File: src/rtl/prbs_window_mon.sv
// Lock monitor: counts errors over fixed windows of checked bits and flags loss of lock
// on the bit that brings the window's error count up to the threshold.
module prbs_window_mon #(
  parameter int WIN        = 64,
  parameter int ERR_THRESH = 8
) (
  input  logic emu_clk,
  input  logic emu_rst,
  input  logic bit_en,
  input  logic bit_err,
  output logic loss
);

  localparam int CNT_W  = (WIN > 1) ? $clog2(WIN) : 1;
  localparam int ERR_CW = $clog2(ERR_THRESH + 1);

  localparam logic [CNT_W-1:0]  WIN_LAST  = CNT_W'(WIN - 1);
  localparam logic [ERR_CW-1:0] THRESH_M1 = ERR_CW'(ERR_THRESH - 1);

  logic [CNT_W-1:0]  win_cnt;
  logic [ERR_CW-1:0] win_err;

  // Loss is decided combinationally so the checker can drop lock on this very bit.
  always_comb begin
    loss = bit_en && bit_err && (win_err == THRESH_M1);
  end

  // Window position and error tally; a loss starts a fresh window for the next lock attempt.
  always_ff @(posedge emu_clk) begin
    if (emu_rst) begin
      win_cnt <= '0;
      win_err <= '0;
    end else if (bit_en) begin
      if (loss || (win_cnt == WIN_LAST)) begin
        win_cnt <= '0;
        win_err <= '0;
      end else begin
        win_cnt <= win_cnt + CNT_W'(1);
        win_err <= win_err + ERR_CW'(bit_err);
      end
    end
  end

endmodule

File: config.mk
export PLATFORM = ihp-sg13g2
export DESIGN_NAME = prbs_window_mon
export DESIGN_NICKNAME = d
export VERILOG_FILES = /design/src/rtl/prbs_window_mon.sv
export SDC_FILE = /design/constraint.sdc
export NUM_CORES = 1
export LEC_CHECK = 0
export BUFFER_PORTS_ARGS = -buffer_cell sg13g2_buf_1
export CAP_MARGIN = 20
export CORE_AREA = 22 22 85 88
export CTS_CLUSTER_SIZE = 8
export DETAILED_ROUTE_END_ITERATION = 8
export DIE_AREA = 0 0 107 110
export GPL_TIMING_DRIVEN = 0
export HOLD_SLACK_MARGIN = 0.02
export PLACE_DENSITY = 0.45
export SYNTH_ARGS = -nofsm -noshare
export SYNTH_HDL_FRONTEND = slang
export SYNTH_SLANG_ARGS = --single-unit
File: constraint.sdc
create_clock -name emu_clk -period 2.4 [get_ports emu_clk]
set_clock_uncertainty 0.05 [all_clocks]
set_input_delay 0.48 -clock emu_clk [delete_from_list [all_inputs] [get_ports emu_clk]]
set_output_delay 0.48 -clock emu_clk [all_outputs]
set_load 0.02 [all_outputs]
==> reports/results.ini <==
[outcome]
status=finished clean

[power]
power_per_cell_area_nw_per_um2=307
ir_drop_mv=1.39
power.total_w=0.000304
p_leak_nw=191

[timing]
fmax_ghz=0.576
slew_violations=0
timing.final.crit_period_ns=1.74
rsz0062_at_grt=false
worst_slew_pin_slew_ns=0.311
fin_crit_sh_pct=72.4
holdWs_ns=0.236
setup_ws_ns=0.664
slew_headroom_pct=87.6
drv_fanout=0
final.setup.tns_ns=0
setup_violations=0
final_hold_viol_count=0

[synth]
ys.flop_type=dfrbpq_1
ys_warn_count=1
synthTopCellsByCount=10 x dfrbpq_1, 7 x nor2_1, 6 x o21ai_1
synth_area_leaders=dfrbpq_1 56%, xor2_1 6.7%, o21ai_1 6.3%, nor2_1 5.8%, or3_2 3.3%
yosysSeqAreaShare_pct=56.4
yosys.cell_types.count=15
yosysTopAreaCell=dfrbpq_1
yosysMostFrequentCell=dfrbpq_1
synth_area_per_cell_sq_um=17.4
yosys.area.top_type_share_pct=56.4
syn_inst=50
syn_area_sq_um=869
ys_ff_latch=10

[die]
fp-row-count=17
start_util_pct=21.5
die_height_microns=110
io_pins=5
die_x_microns=107
die-area_sq_um=11800
placeableCoreArea_sq_um=4040
taps=0

[global_routing]
grt_usage_pct=1.73
grt_pass1_vias=341
antenna_found_initial=0
grt_max_degree=9
grt_pass1_wl_microns=2020
overflow=0

[final_layout]
final_core_util_pct=24.5
fin_nets=72
area_delta_synth_final_pct=14.0
fillers=294
drive_gt1_share_pct=7.58
diodes=0

[clock_tree]
cts.path.max_buffers=2
ctsResizeCount=0
hold_buffers=0
cts_root_buffer=buf_2
cts.htree.levels=1
clock_latency_ns=0.16
cts.clk_slew.worst_paths_ns=0.06
cts_setup_buffers=0
cts_tree=done
clock_sinks=10
cts_inserted_buffers=3

[critical_path]
crit_chain=buf_1, nand4_1, nor2_1, buf_1
worst_ep_arrival_time_ns=1.21
path_class=input pin to output port
cp_slowest_cell=nand4_1
required_ns=1.87
path_delay_family=simple AND/OR/NAND/NOR gates
worstSetupEndpointType=output port
critPathLaunchType=input pin
path_common_cell=buf_1
path_buf_inv=2
crit_fanout=8
max_stage_delay_ns=0.30

[detailed_routing]
via_per_inst=5.21
routed_wirelength_microns=1250
routed.top_layer=Metal4
wl_metal4_microns=39
via_count=344
firstDrtPassIters=2
wl_metal2_microns=649
wire_per_inst_microns=18.9
drtAntennaViolNets=0
wl_metal3_microns=559
drc=0
drt_first_iter_violations=31

[place]
place_congestion=0.464
port-buffer-count=4
dp_hpwl_microns=917
preCtsSetupSlack_ns=0.649

[hold_path]
hold_class=flop to flop

[flow_run]
maxCapViolCount=0

[where the power goes]
part | switching, W | total, W | internal, W
sequential | 0.00000267 | 0.000232 | 0.000229
combinational | 0.00000716 | 0.0000117 | 0.00000454
clock | 0.0000357 | 0.0000608 | 0.0000249
total | 0.0000455 | 0.000304 | 0.000259
[worst reg2reg max path, stage delays in order, from the launching register on]
cell      delay, ns
dfrbpq_1       0.24
nand4_1        0.29
o21ai_1        0.34
nor3_1         0.09
[kinds of logic after synthesis]
group	Yosys count	share of synthesized area, %
AND/OR/NAND/NOR	21	21.5
buffers and inverters	3	1.88
AO/OA/AOI/OAI	9	9.39
other	1	0.835
flip-flops	10	56.4
XOR/XNOR	6	10.0
[worst paths after layout]
kind	startpoint	endpoint	slack, ns	depth (start not counted)
setup / recovery	bit_en	loss	0.66	4
hold / removal	win_err[3]	win_err[3]	0.24	2
setup reg to reg	win_cnt[0]	win_cnt[1]	1.26	3
hold reg to reg	win_err[3]	win_err[3]	0.24	2
[layout by cell type (no fill, tap or decap)]
cell / count
nand3_1: 3
a21oi_1: 3
dfrbpq_1: 10
xnor2_1: 2
nand2_1: 3
or3_2: 2
tiehi: 10
inv_1: 3
buf_2: 3
buf_1: 4
nor3_1: 1
nand4_1: 2
xor2_1: 4
nor2b_1: 1
o21ai_1: 6
nor2_1: 7
nand2b_1: 2
[through the flow]
| stage | cell area [sq um] | instances |
|---|---|---|
| floorplan | 934 | 59 |
| global placement | 963 | 63 |
| detailed placement | 963 | 63 |
| CTS | 991 | 66 |
| global route | 991 | 66 |
| finish | 991 | 66 |
[sequential cells by signal, indices dropped and copies added, names as in the netlist]
register	flops
win_err	4
win_cnt	6
[layer usage]
metal / global-route usage [%] / vias to the layer above
Metal1: - / 197
Metal2: 4.45 / 141
Metal3: 2.64 / 6
Metal4: 0 / 0
Metal5: 0 / -
[final cells by class]
class	instances	area (sq um)	area share, %
Clock buffer	3	27.2	2.75
Inverter	3	16.3	1.65
Multi-Input combinational cell	36	356	35.9
Sequential cell	10	490	49.5
Tie cell	10	72.6	7.33
Timing Repair Buffer	4	29.0	2.93
Note: power is estimated with default switching activity, not from simulation.
